==> src/rtl/tick_seq_detector.sv <==
`default_nettype none
// ============================================================================
// Module   : tick_seq_detector
// Brief    : Samples a serial bit on each divider tick and detects the
//            overlapping pattern 1011. Each detection gives a registered
//            one-cycle match pulse and bumps a saturating counter. A sticky
//            overflow flag records any match seen with the counter full.
// Revision : 1.0 - initial release
// ============================================================================
module tick_seq_detector #(
  parameter int CNT_W = 8
) (
  input  logic             clk,
  input  logic             reset,        // asynchronous, active-low
  input  logic             tick,
  input  logic             din,
  input  logic             clr,
  output logic             match,
  output logic [2:0]       state,
  output logic [2:0]       nextstate,
  output logic [CNT_W-1:0] match_count,
  output logic             overflow
);

  typedef enum logic [2:0] {
    IDLE = 3'b000,   // nothing useful seen
    S1   = 3'b001,   // seen "1"
    S10  = 3'b010,   // seen "10"
    S101 = 3'b011    // seen "101"
  } state_t;

  state_t           r_state;
  state_t           w_next;
  logic             w_hit;
  logic             r_match;
  logic [CNT_W-1:0] r_count;
  logic             r_overflow;

  // State register; clr is folded into w_next so the register only needs reset.
  always_ff @(posedge clk or negedge reset) begin
    if (!reset) begin
      r_state <= IDLE;
    end else begin
      r_state <= w_next;
    end
  end

  // Next-state and match decode; only a tick advances a legal state.
  always_comb begin
    w_next = r_state;
    w_hit  = 1'b0;
    if (clr) begin
      w_next = IDLE;
    end else begin
      case (r_state)
        IDLE: if (tick) w_next = din ? S1 : IDLE;
        S1:   if (tick) w_next = din ? S1 : S10;
        S10:  if (tick) w_next = din ? S101 : IDLE;
        S101: begin
          if (tick) begin
            // Both exits overlap: "1" of 1011 and "10" of 1010 are reused.
            if (din) begin
              w_next = S1;
              w_hit  = 1'b1;
            end else begin
              w_next = S10;
            end
          end
        end
        default: w_next = IDLE;  // illegal codes recover regardless of tick
      endcase
    end
  end

  // Match pulse, saturating counter and sticky overflow; clr beats a match.
  always_ff @(posedge clk or negedge reset) begin
    if (!reset) begin
      r_match    <= 1'b0;
      r_count    <= '0;
      r_overflow <= 1'b0;
    end else if (clr) begin
      r_match    <= 1'b0;
      r_count    <= '0;
      r_overflow <= 1'b0;
    end else begin
      r_match <= w_hit;
      if (w_hit) begin
        if (&r_count) begin
          r_overflow <= 1'b1;
        end else begin
          r_count <= r_count + 1'b1;
        end
      end
    end
  end

  assign match       = r_match;
  assign state       = r_state;
  assign nextstate   = w_next;
  assign match_count = r_count;
  assign overflow    = r_overflow;

endmodule
`default_nettype wire

==> config.mk <==
export PLATFORM = ihp-sg13g2
export DESIGN_NAME = tick_seq_detector
export DESIGN_NICKNAME = d
export VERILOG_FILES = /design/src/rtl/tick_seq_detector.sv
export SDC_FILE = /design/constraint.sdc
export NUM_CORES = 1
export LEC_CHECK = 0
export BUFFER_PORTS_ARGS = -buffer_cell sg13g2_buf_2
export CAP_MARGIN = 20
export CORE_AREA = 35 35 98 101
export DETAILED_ROUTE_END_ITERATION = 16
export DIE_AREA = 0 0 133 136
export GPL_TIMING_DRIVEN = 0
export HOLD_SLACK_MARGIN = 0.02
export PLACE_DENSITY = 0.55
export SLEW_MARGIN = 20
export SYNTH_ARGS = -nofsm -noshare
export SYNTH_HDL_FRONTEND = slang
export SYNTH_SLANG_ARGS = --single-unit
==> constraint.sdc <==
create_clock -name clk -period 0.9 [get_ports clk]
set_input_delay 0.135 -clock clk [delete_from_list [all_inputs] [get_ports clk]]
set_output_delay 0.135 -clock clk [all_outputs]
set_load 0.05 [all_outputs]
==> results of run 1 <==
flip-flops by register name (all words and copies together), names as in the netlist:
name	cells
match	1
match_count	8
overflow	1
state	2
repair_timing:
action	in CTS	in global routing
pin swaps	5	4
hold buffers	0	0
endpoints found under the setup margin	11	11
setup buffers	11	0
resized for setup	10	8
layer usage:
metal   share of wire, %  track usage [%]
Metal4               1.3                0
Metal2                51             4.69
Metal3                48             3.87
Metal5                 0                0
stage by stage:
stage | setup TNS [ns] | hold slack, ns
after CTS | 0 | 0.153
after floorplan | -0.978 | 0.223
after detailed placement | -1.63 | 0.277
final | -0.123 | 0.182
after global routing | -0.686 | 0.191
after global placement | -1.22 | 0.272
synth_stat cells, drive strengths merged:
library cell  number  area [µm²]
dfrbpq            12         588
a21oi             10        90.7
nand2              7        50.8
inv                5        27.2
nor2               5        39.9
nor3               5        52.6
and4               3        43.5
buf                3        21.8
o21ai              3        27.2
and2               2        18.1
and3               2        25.4
nand2b             2        18.1
nand3              2        18.1
nand4              2        21.8
a21o               1        12.7
a22oi              1        10.8
nor2b              1        9.07
nor4               1        10.9
or2                1        9.07
tielo              1        7.26
final cells by class:
type | count | area (µm²)
fill | 254 | 2280
sequential | 12 | 604
multi-input combinational | 48 | 494
timing repair buffer | 33 | 330
clock buffer | 4 | 34.5
inverter | 5 | 27.2
buffer | 3 | 21.8
tie | 2 | 14.5
logic make-up (layout without fill, tap and decap cells):
group,Yosys count,in the layout,synth area share [%]
and+or+nand+nor,33,33,28.8
AOI/OAI and AO/OA,15,15,12.8
DFF,12,12,53.3
buffers and inverters,8,45,4.44
other,1,2,0.658
power breakdown:
part           internal [µW]  total (µW)  switching (µW)
Sequential               726         729            3.17
Combinational           25.8        82.8            57.0
Clock                   79.1         189             110
Total                    831        1000             170
critical path, stage by stage (launching register included):
cell             delay (ns)
sg13g2_dfrbpq_2        0.20
sg13g2_nand4_1         0.12
sg13g2_buf_2           0.12
sg13g2_buf_1           0.08
sg13g2_nor4_2          0.15
sg13g2_a21oi_1         0.10
sg13g2_nor2_1          0.05
worst max-delay path by stage:
stage                        start  slack, ns  cells after the start             end
detailed placement            tick      -0.24                      6  match_count[0]
CTS                 match_count[4]     0.0009                      4  match_count[0]
floorplan                 state[1]      -0.12                      4  match_count[2]
finish              match_count[0]      -0.03                      6  match_count[7]
global placement              tick      -0.16                      5  match_count[2]
global route        match_count[0]      -0.09                      6  match_count[7]
==> results by stage, run 1 <==
Floorplan:
- The row count is 16.
- The starting density of the core is 29.0%.
- From left edge to right edge, the die measures 133 µm.
- The total core area is between 3000 and 4000 µm².
- The top-level port count is 21.
- Across the placement rows, the number of tap cells is 0.
- The die covers 18100 µm².
- The die extent in y is about 140 µm.

CTS:
- The number of clock buffers added by TritonCTS is 3.
- The CTS H-tree depth is 1.
- Clock latency on the worst-skew pair, taken at its later pin, is around 0.17 ns.
- The clock tree from TritonCTS is done.
- The clock passes through at most 2 buffers.
- In this run the clock root is driven by a sg13g2_buf_2.
- Clock tree synthesis found a total of 12 sinks.
- The clock transition at the register clock pins on the worst setup and hold paths after CTS is ~0.070 ns.

STA:
- The hold violation total from the final report was 0.
- The worst slew margin relative to its limit is 90.3%.
- The routed design could run at a clock period as short as 0.928 ns.
- The final worst-path cycle share is 103%.
- The number of max-fanout violations in the final report was 0.
- The slack of the critical path is -0.0282 ns.
- Based on the critical path, the design can be clocked at up to 1080 MHz.
- The max-slew violation total from the final report is 0.
- Setup repair after global routing could not meet its margin everywhere.
- For the pin with the worst max-slew slack, the measured transition is 0.242 ns.
- Setup violations remaining at the end of the flow were counted as 8.
- The clock tree skew after final layout is 0.00564 ns.

Synthesis:
- In this run the cell area of the synthesized design comes to ~1100 µm².
- The number of cells produced by synthesis is ~70.
- Sequential cells were found to cover 53.3% of the synthesized design area.
- The number of distinct standard cells referenced by the synthesized netlist is 22.
- For this run, the number of Yosys warnings is 1.
- After synthesis the netlist holds a flip-flop and latch count of 12.
- Dividing the synthesized area by the synthesized cell count gives 16.0 µm².

Routing:
- The count of routing violations after the opening detailed-route iteration is 8.
- Dividing the detail-routed wire length by the instance count gives 25.5 µm.
- The routed length on Metal2 is approximately 1.4 mm.
- After detailed routing, the Metal3 layer carries 1.31 mm of wire.
- The sum of Metal4 wire segment lengths after detailed routing is 35 µm.
- Dividing the detail-routed via count by the number of cells gives 5.59.
- The number of iterations in the first detailed-routing pass is 4.
- The overall via count from detail_route is around 600.
- The post-detailed-routing wire length is 2.73 mm.
- The DRC violation count after routing is 0.
- The number of nets with antenna violations after routing is 0.

Critical path:
- The critical path class is reg2reg.
- The register-to-register path setup slack is -0.03 ns.
- The maximum fanout along the worst path is 4.
- The kind of capture point of the worst setup path is a flop.
- The data required time of the worst path is around 0.96 ns.
- At the worst endpoint, the arrival time is a little under 1 ns.
- The endpoint identified for the worst register-to-register timing path is match_count[7].
- The worst setup path is launched from a flop.
- Counting cells, the worst reg-to-reg path comes to 6.
- The startpoint of the worst register-to-register path is match_count[0].

Final layout:
- The share of final-layout standard cells stronger than drive strength 1 is 40.2%.
- After the flow finishes, the layout carries non-filler instances totaling 107.
- In the final design database the tool counted 113 nets.
- The area growth from synthesis to final layout is 38.3%.
- The share of the core filled with cells in the final layout is 40.1%.
- The repair_antennas step left the layout with diodes totalling 0.
- The top cell types in the final layout, fill and taps aside, are 22 x sg13g2_buf_2, 14 x sg13g2_buf_1, 9 x sg13g2_dfrbpq_2, 7 x sg13g2_nand2_1, 6 x sg13g2_a21oi_1.
- The most common cell after layout, fill and taps aside is sg13g2_buf_2.
- Once layout is done, the placed cells without fillers occupy 1530 µm².

Placement:
- Detailed placement finished with a half-perimeter wire length of 2.07 mm.
- Routability-driven placement finished with a final weighted congestion of 0.504.
- At the placement stage, the worst setup path has a slack of -0.245 ns.
- The count of buffers inserted at the top-level ports is 18.
- In this run the cell area measured after placement is 1310 µm².
- The placed instance count is 92.

Global route:
- The number of global-route vias before repair came to 631.
- The largest net degree at the start of global routing is 9.
- Summed over all layers, the global routing overflow is 0.
- The first global-routing pass estimated 4.20 mm of wire.
- In the global route stage, overall resource usage came out at 2.12%.
- The initial antenna violation count was 0.

Power:
- The static leakage is ~0.15 µW.
- The worst-case IR drop observed on VDD is around 0.0048 V.
- The power per unit of standard cell area is 656 nW/µm².
- After layout, the design draws a total of 1000 µW.

Run status:
- The run finished, with violations left.
- The final reports fail on negative setup slack.

Run:
- The max-capacitance violation count is 0.

Min path:
- The worst hold path cell count is 3.
- The hold-critical path endpoint is state[0].
- The worst hold path begins at din.
- The path class of the tightest hold or removal check is in2reg.
Power figures use the tool's default switching activity.
==> run 2, diff against run 1 <==
--- a/config.mk
+++ b/config.mk
@@ -5,6 +5,7 @@
 export SDC_FILE = /design/constraint.sdc
 export NUM_CORES = 1
 export LEC_CHECK = 0
+export ABC_CLOCK_PERIOD_IN_PS = 900
 export BUFFER_PORTS_ARGS = -buffer_cell sg13g2_buf_2
 export CAP_MARGIN = 20
 export CORE_AREA = 35 35 98 101
@@ -13,6 +14,7 @@
 export GPL_TIMING_DRIVEN = 0
 export HOLD_SLACK_MARGIN = 0.02
 export PLACE_DENSITY = 0.55
+export SKIP_CTS_REPAIR_TIMING = 1
 export SLEW_MARGIN = 20
 export SYNTH_ARGS = -nofsm -noshare
 export SYNTH_HDL_FRONTEND = slang
==> run 2 against run 1 <==
The flow still finishes with violations (negative setup slack); register-to-register slack got worse by 0.11 ns; die area is the same; design area up 0.36%; hold slack improved by 0.013 ns; clock skew decreased by 0.0047 ns; combinational power fell by 4.6%; utilization rose by 0.14 points; clock-buffer cell count did not move; setup slack worse by 0.11 ns; largest power group unchanged.
==> results by stage, run 2 (synthesis gave the netlist of run 1 again) <==
STA:
- The worst pin sits at a relative slew slack of 90.3%.
- The clock tree skew after final layout is around 0.00096 ns.
- The number of max-fanout violations in the final report is 0.
- Setup violations remaining at the end of the flow were counted as 11.
- Setup repair after global routing could not meet its margin everywhere.
- The max-slew violation total from the final report was 0.
- The hold violation total from the final report is 0.
- For the pin with the worst max-slew slack, the measured transition is around 0.24 ns.
- Counting I/O delays and the setup requirement, the final critical path takes 1.04 ns.
- The highest attainable clock frequency is 961 MHz.
- The slack of the critical path is -0.140 ns.
- Of the available clock period, the critical path in the final layout requires 116%.

Floorplan:
- The tap cell count is 0.
- After floorplanning, the core was sized to cover 3800 µm².
- The full die area is 18100 µm².
- The horizontal die dimension is 133 µm.
- The starting density of the core is 29.0%.
- Measured along the y axis, the die boundary spans 136 µm.
- The floorplan has 16 rows.
- The top-level port count is 21.

Final layout:
- For this run, the number of standard cells in the final layout without fillers is 105.
- The net count reported at finish is approximately 110.
- The final antenna diode count is 0.
- The area occupied by multi-input gates is 497 µm².
- Fill cells in the final layout number around 260.
- The top cell types in the final layout, fill and taps aside, are 21 x sg13g2_buf_2, 12 x sg13g2_buf_1, 10 x sg13g2_dfrbpq_2, 7 x sg13g2_nand2_1, 7 x sg13g2_a21oi_1.
- The register with the most flip-flops in the layout has 8 of them.
- The most common cell after layout, fill and taps aside is sg13g2_buf_2.
- Relative to the synthesized area, the layout overhead comes to 38.8%.
- The share of final-layout standard cells stronger than drive strength 1 is 41.9%.
- The footprint of the flip-flops and latches is around 610 µm².

Critical path:
- The critical path goes through nand4_1 > buf_2 > buf_8 > nor3_2 > buf_1 > nor2_2 > nor3_2.
- The worst setup path is launched from a flop.
- The worst setup path is captured at a flop.
- The arrival time of data at the critical path endpoint is approximately 1.1 ns.
- The most frequent cell on the critical path is sg13g2_nor3_2.
- Of all nets on the critical path, the largest fanout is 5.
- The launch point of the critical path is state[1].
- In this run the critical register-to-register path is launched from state[1].
- At the worst endpoint, the required time is 0.95 ns.
- The largest single stage delay on the critical path is 0.21 ns.
- The worst setup path is of the reg2reg kind.
- The slowest stage of the critical path is the sg13g2_dfrbpq_2 cell.

Routing:
- After detailed routing, the wire length on Metal2 is 1.39 mm.
- The post-detailed-routing wire length is between 2 and 3 mm.
- The first TritonRoute pass finished after 4 iterations.
- The sum of Metal4 wire segment lengths after detailed routing is 36 µm.
- In the routed design, unresolved DRC markers number 0.
- The overall via count from detail_route is ~600.
- The first routing iteration left 8 violations.
- The routed length per placed instance is ~26 µm.
- The via-per-instance ratio is 5.68.
- Summed over all nets, wire length on Metal3 after detailed routing comes to 1.29 mm.
- The uppermost layer routed is Metal4.
- Once detail routing completed, the nets flagged for antenna violations numbered 0.

Placement:
- The weighted congestion reported at the end of routability-driven placement is 0.504.
- In this run the tool buffered the top-level ports with 18 buffer cells.
- The setup slack after placement is -0.245 ns.
- The placed instance count is 92.
- Summed over all nets, the half-perimeter wirelength after detailed placement is 2.07 mm.

Run status:
- The run finished, with violations left.
- The checks that failed: negative setup slack.

Power:
- The power per unit of standard cell area is 654 nW/µm².
- Across the VDD grid, the largest voltage drop is 0.00388 V.
- The static leakage is 0.147 µW.

CTS:
- TritonCTS built the clock tree.
- The clock transition at the register clock pins on the worst setup and hold paths after CTS is about 0.07 ns.
- CTS built an H-tree with a depth of 1.
- The master cell of the clock root buffer is sg13g2_buf_2.
- The clock latency at the later pin of the worst-skew pair is 0.17 ns.
- The clock net sink count is 12.
- The number of buffers created by CTS is 3.
- The number of buffers between clock root and the deepest sink is 2.

Global route:
- The total global routing overflow is 0.
- The first global-routing pass estimated ~3.8 mm of wire.
- Across every metal layer, demand over resource in global routing totals 1.95%.
- The number of global-route vias before repair was ~580.
- The largest net degree at the start of global routing is 9.
- The initial antenna violation count came to 0.

Min path:
- The class of the most critical hold timing path is in2reg.
- In this run the most critical hold path is launched from din.

Run:
- Max-cap violations in this run came to 0.
## run 2: worst paths after layout
kind,to,slack [ns],cells past startpoint
worst min register to register,overflow,0.29,2
worst max register to register,match_count[4],-0.14,7
worst max-delay path,match_count[4],-0.14,7
worst min-delay path,state[0],0.20,3
max in group asynchronous,state[1],0.48,2
min in group asynchronous,match_count[4],0.28,2
## run 2: metrics by stage
step / utilization (%) / area (µm²) / setup TNS (ns) / hold WS [ns] / total power [µW]
floorplan: - / 1120 / -0.978 / 0.223 / 784
global placement: 33.8 / 1280 / -1.22 / 0.272 / 812
detailed placement: 34.5 / 1310 / -1.63 / 0.277 / 816
CTS: 35.4 / 1350 / -1.54 / 0.156 / 997
global route: 40.3 / 1530 / -1.34 / 0.203 / 1030
finish: 40.3 / 1530 / -0.721 / 0.195 / 1000
## run 2: layout make-up
class | count | area share [%]
multi-input cells | 48 | 32.5
tie cells | 2 | 0.948
inverters | 5 | 1.78
repair buffers | 31 | 21.6
flip-flops and latches | 12 | 39.6
clock buffers | 4 | 2.25
plain buffers | 3 | 1.42
## run 2: report_power, final
part | internal, µW | switching, µW
Sequential | 725 | 4.21
Clock | 79.3 | 114
Combinational | 24.5 | 54.5
## run 2: layer usage
metal   track usage (%)  vias to the layer above
Metal5                0                        -
Metal4                0                        0
Metal3             3.67                       10
Metal2             4.18                      268
Metal1                -                      318
## run 2: worst max-delay path, delay by kind of cell (launching register included)
family        cells  cell delay (ns)
simple gates      4             0.38
flops             1             0.21
buf+inv           3             0.32
==> run 3, diff against run 2 <==
--- a/config.mk
+++ b/config.mk
@@ -8,12 +8,14 @@
 export ABC_CLOCK_PERIOD_IN_PS = 900
 export BUFFER_PORTS_ARGS = -buffer_cell sg13g2_buf_2
 export CAP_MARGIN = 20
+export CELL_PAD_IN_SITES_DETAIL_PLACEMENT = 0
+export CELL_PAD_IN_SITES_GLOBAL_PLACEMENT = 1
 export CORE_AREA = 35 35 98 101
 export DETAILED_ROUTE_END_ITERATION = 16
 export DIE_AREA = 0 0 133 136
 export GPL_TIMING_DRIVEN = 0
 export HOLD_SLACK_MARGIN = 0.02
-export PLACE_DENSITY = 0.55
+export PLACE_DENSITY = 0.67
 export SKIP_CTS_REPAIR_TIMING = 1
 export SLEW_MARGIN = 20
 export SYNTH_ARGS = -nofsm -noshare
==> run 3 against run 2 <==
The flow still finishes with violations (negative setup slack); first-iteration DRC count is 13% higher; non-clock buffer count is 3 higher; sequential cell count stayed put; die area stayed put; setup slack better by 0.098 ns; total power is 0.23% higher; design area is 0.95% higher; wire length is 1.8% higher; register-to-register slack better by 0.098 ns; hold slack hardly changed; utilization is 0.38 points higher.
==> results by stage, run 3 (synthesis gave the netlist of run 1 again) <==
Min path:
- In this run the worst hold path is classified as in2reg.
- The launch instance of the worst min-delay path is din.
- The hold-critical path endpoint is state[0].
- Along the worst hold path, the cell count comes to 3.

Routing:
- The count of routing violations after the opening detailed-route iteration is 9.
- The final layout contains routed wiring with a total length of 2.77 mm.
- In the routed design, unresolved DRC markers number 0.
- The routed length per placed instance is 25.6 µm.
- The number of nets with antenna violations after routing is 0.
- The number of iterations in the first detailed-routing pass is 4.
- Dividing the detail-routed via count by the number of cells gives 5.21.
- Across all layers, the routed design uses 563 vias.

Global route:
- The total global routing overflow is 0.
- The total global routing track utilization is around 2%.
- The first global-routing pass estimated 3.82 mm of wire.
- The number of global-route vias before repair is 539.
- The initial antenna violation count is 0.
- The largest net degree at the start of global routing is 9.

CTS:
- The clock transition at the register clock pins on the worst setup and hold paths after CTS is around 0.07 ns.
- The number of buffers created by CTS is 3.
- The longest clock path from root to sink contains 2 buffers.
- The clock tree from TritonCTS is done.
- The master cell of the clock root buffer is sg13g2_buf_2.
- In this run the number of H-tree levels came out at 1.
- The clock net sink count is 12.
- The clock reaches the later pin of the worst-skew pair after 0.17 ns.

Floorplan:
- The tap cell count is 0.
- The die covers about 18000 µm².
- The total area inside the core boundary comes to around 3800 µm².
- The floorplan has 16 rows.
- The top-level port count is 21.
- The die is 133 µm wide.
- From bottom edge to top edge, the die measures 136 µm.
- The starting density of the core is 29.0%.

Final layout:
- The library cells used most frequently in the layout, excluding fill and tap cells, are 21 x sg13g2_buf_2, 15 x sg13g2_buf_1, 10 x sg13g2_dfrbpq_2, 7 x sg13g2_nand2_1.
- The share of the core filled with cells in the final layout is 40.6%.
- The area growth from synthesis to layout is 40.1%.
- In the final layout, the share of cells above drive strength 1 is 41.7%.
- The net count reported at finish is 114.
- 0 antenna diodes ended up in the layout.
- The register with the most flip-flops in the layout has 8 of them.
- Leaving out fill and tap cells, the most frequent cell in the layout is sg13g2_buf_2.
- The total of fill cells in the finished design is around 240.

Critical path:
- Counting cells, the worst reg-to-reg path comes to 6.
- The critical path class is reg2reg.
- The startpoint identified for the worst register-to-register timing path is match_count[0].
- The worst setup path is captured at a flop.
- The endpoint identified for the worst register-to-register timing path is overflow.
- The type of element launching the critical path is a flop.
- The register-to-register path setup slack is -0.04 ns.
- The arrival time of data at the critical path endpoint is 1.00 ns.
- Data on the critical path is required at its endpoint by 0.95 ns.
- The maximum fanout along the worst path is 5.

STA:
- The hold violation total from the final report is 0.
- Setup repair after global routing could not meet its margin everywhere.
- The worst-margin pin slew is 0.249 ns.
- The max-slew violation total from the final report is 0.
- The slack of the critical path is -0.0423 ns.
- For the final database, setup skew stands at a little over 0.003 ns.
- Counting I/O delays and the setup requirement, the final critical path takes roughly 0.94 ns.
- The worst slew margin relative to its limit is approximately nine tenths.
- The setup TNS after final layout is -0.0810 ns.
- The final worst-path cycle share is 105%.
- The total setup violations reported at the end of the flow is 3.
- Timing would allow up to 1060 MHz.
- The number of max-fanout violations in the final report is 0.

Placement:
- Summed over all nets, the half-perimeter wirelength after detailed placement is 2.09 mm.
- The count of buffers inserted at the top-level ports is 18.
- The congestion estimate from routability-driven global placement came to 0.501.

Power:
- The static leakage is 0.148 µW.
- The worst-case IR drop observed on VDD is about 0.0045 V.
- The power per unit of standard cell area is 650 nW/µm².
- The total power consumption of the routed design is 1000 µW.

Run:
- The max-capacitance violation count is 0.

Run status:
- The flow ran to the end, but the final reports show violations.
- The checks that failed: negative setup slack.
## run 3: cell types whose count changed in the layout (fill, tap and decap cells not counted), sizes merged
cell,delta
buf,+3
## run 3: worst max-delay path by stage
stage,start,end
detailed placement,tick,match_count[1]
finish,match_count[0],overflow
global route,state[0],nextstate[1]
floorplan,state[1],match_count[2]
global placement,tick,match_count[2]
CTS,state[1],match_count[1]
## run 3: critical path, stage by stage, from the launching register on
cell	delay (ns)
sg13g2_dfrbpq_2	0.22
sg13g2_nand4_1	0.12
sg13g2_buf_4	0.11
sg13g2_nor3_2	0.15
sg13g2_buf_1	0.12
sg13g2_a21oi_2	0.05
sg13g2_nor2_1	0.06
## run 3: layout make-up
type / count / area (µm²) / share of cell area (%)
inverters: 5 / 27.2 / 1.76
plain buffers: 3 / 21.8 / 1.41
tie cells: 2 / 14.5 / 0.939
repair buffers: 34 / 343 / 22.2
flip-flops and latches: 12 / 606 / 39.2
multi-input cells: 48 / 499 / 32.3
clock buffers: 4 / 34.5 / 2.23
## run 3: metrics by stage
stage,instance area [µm²],std cells,setup slack (ns),hold WS (ns)
finish,1550,108,-0.0423,0.195
global route,1550,108,-0.0862,0.189
CTS,1350,96,-0.218,0.156
detailed placement,1310,92,-0.228,0.281
global placement,1280,88,-0.169,0.271
floorplan,1120,70,-0.119,0.223
## run 3: report_power, final
part / switching, µW / internal (µW)
Sequential: 3.94 / 725
Clock: 115 / 79.3
Combinational: 54.7 / 26.6
## run 3: layer usage
| metal | GRT usage [%] | wire length, µm |
|---|---|---|
| Metal5 | 0 | 0 |
| Metal4 | 0 | 18 |
| Metal2 | 4.84 | 1540 |
| Metal3 | 3.34 | 1210 |
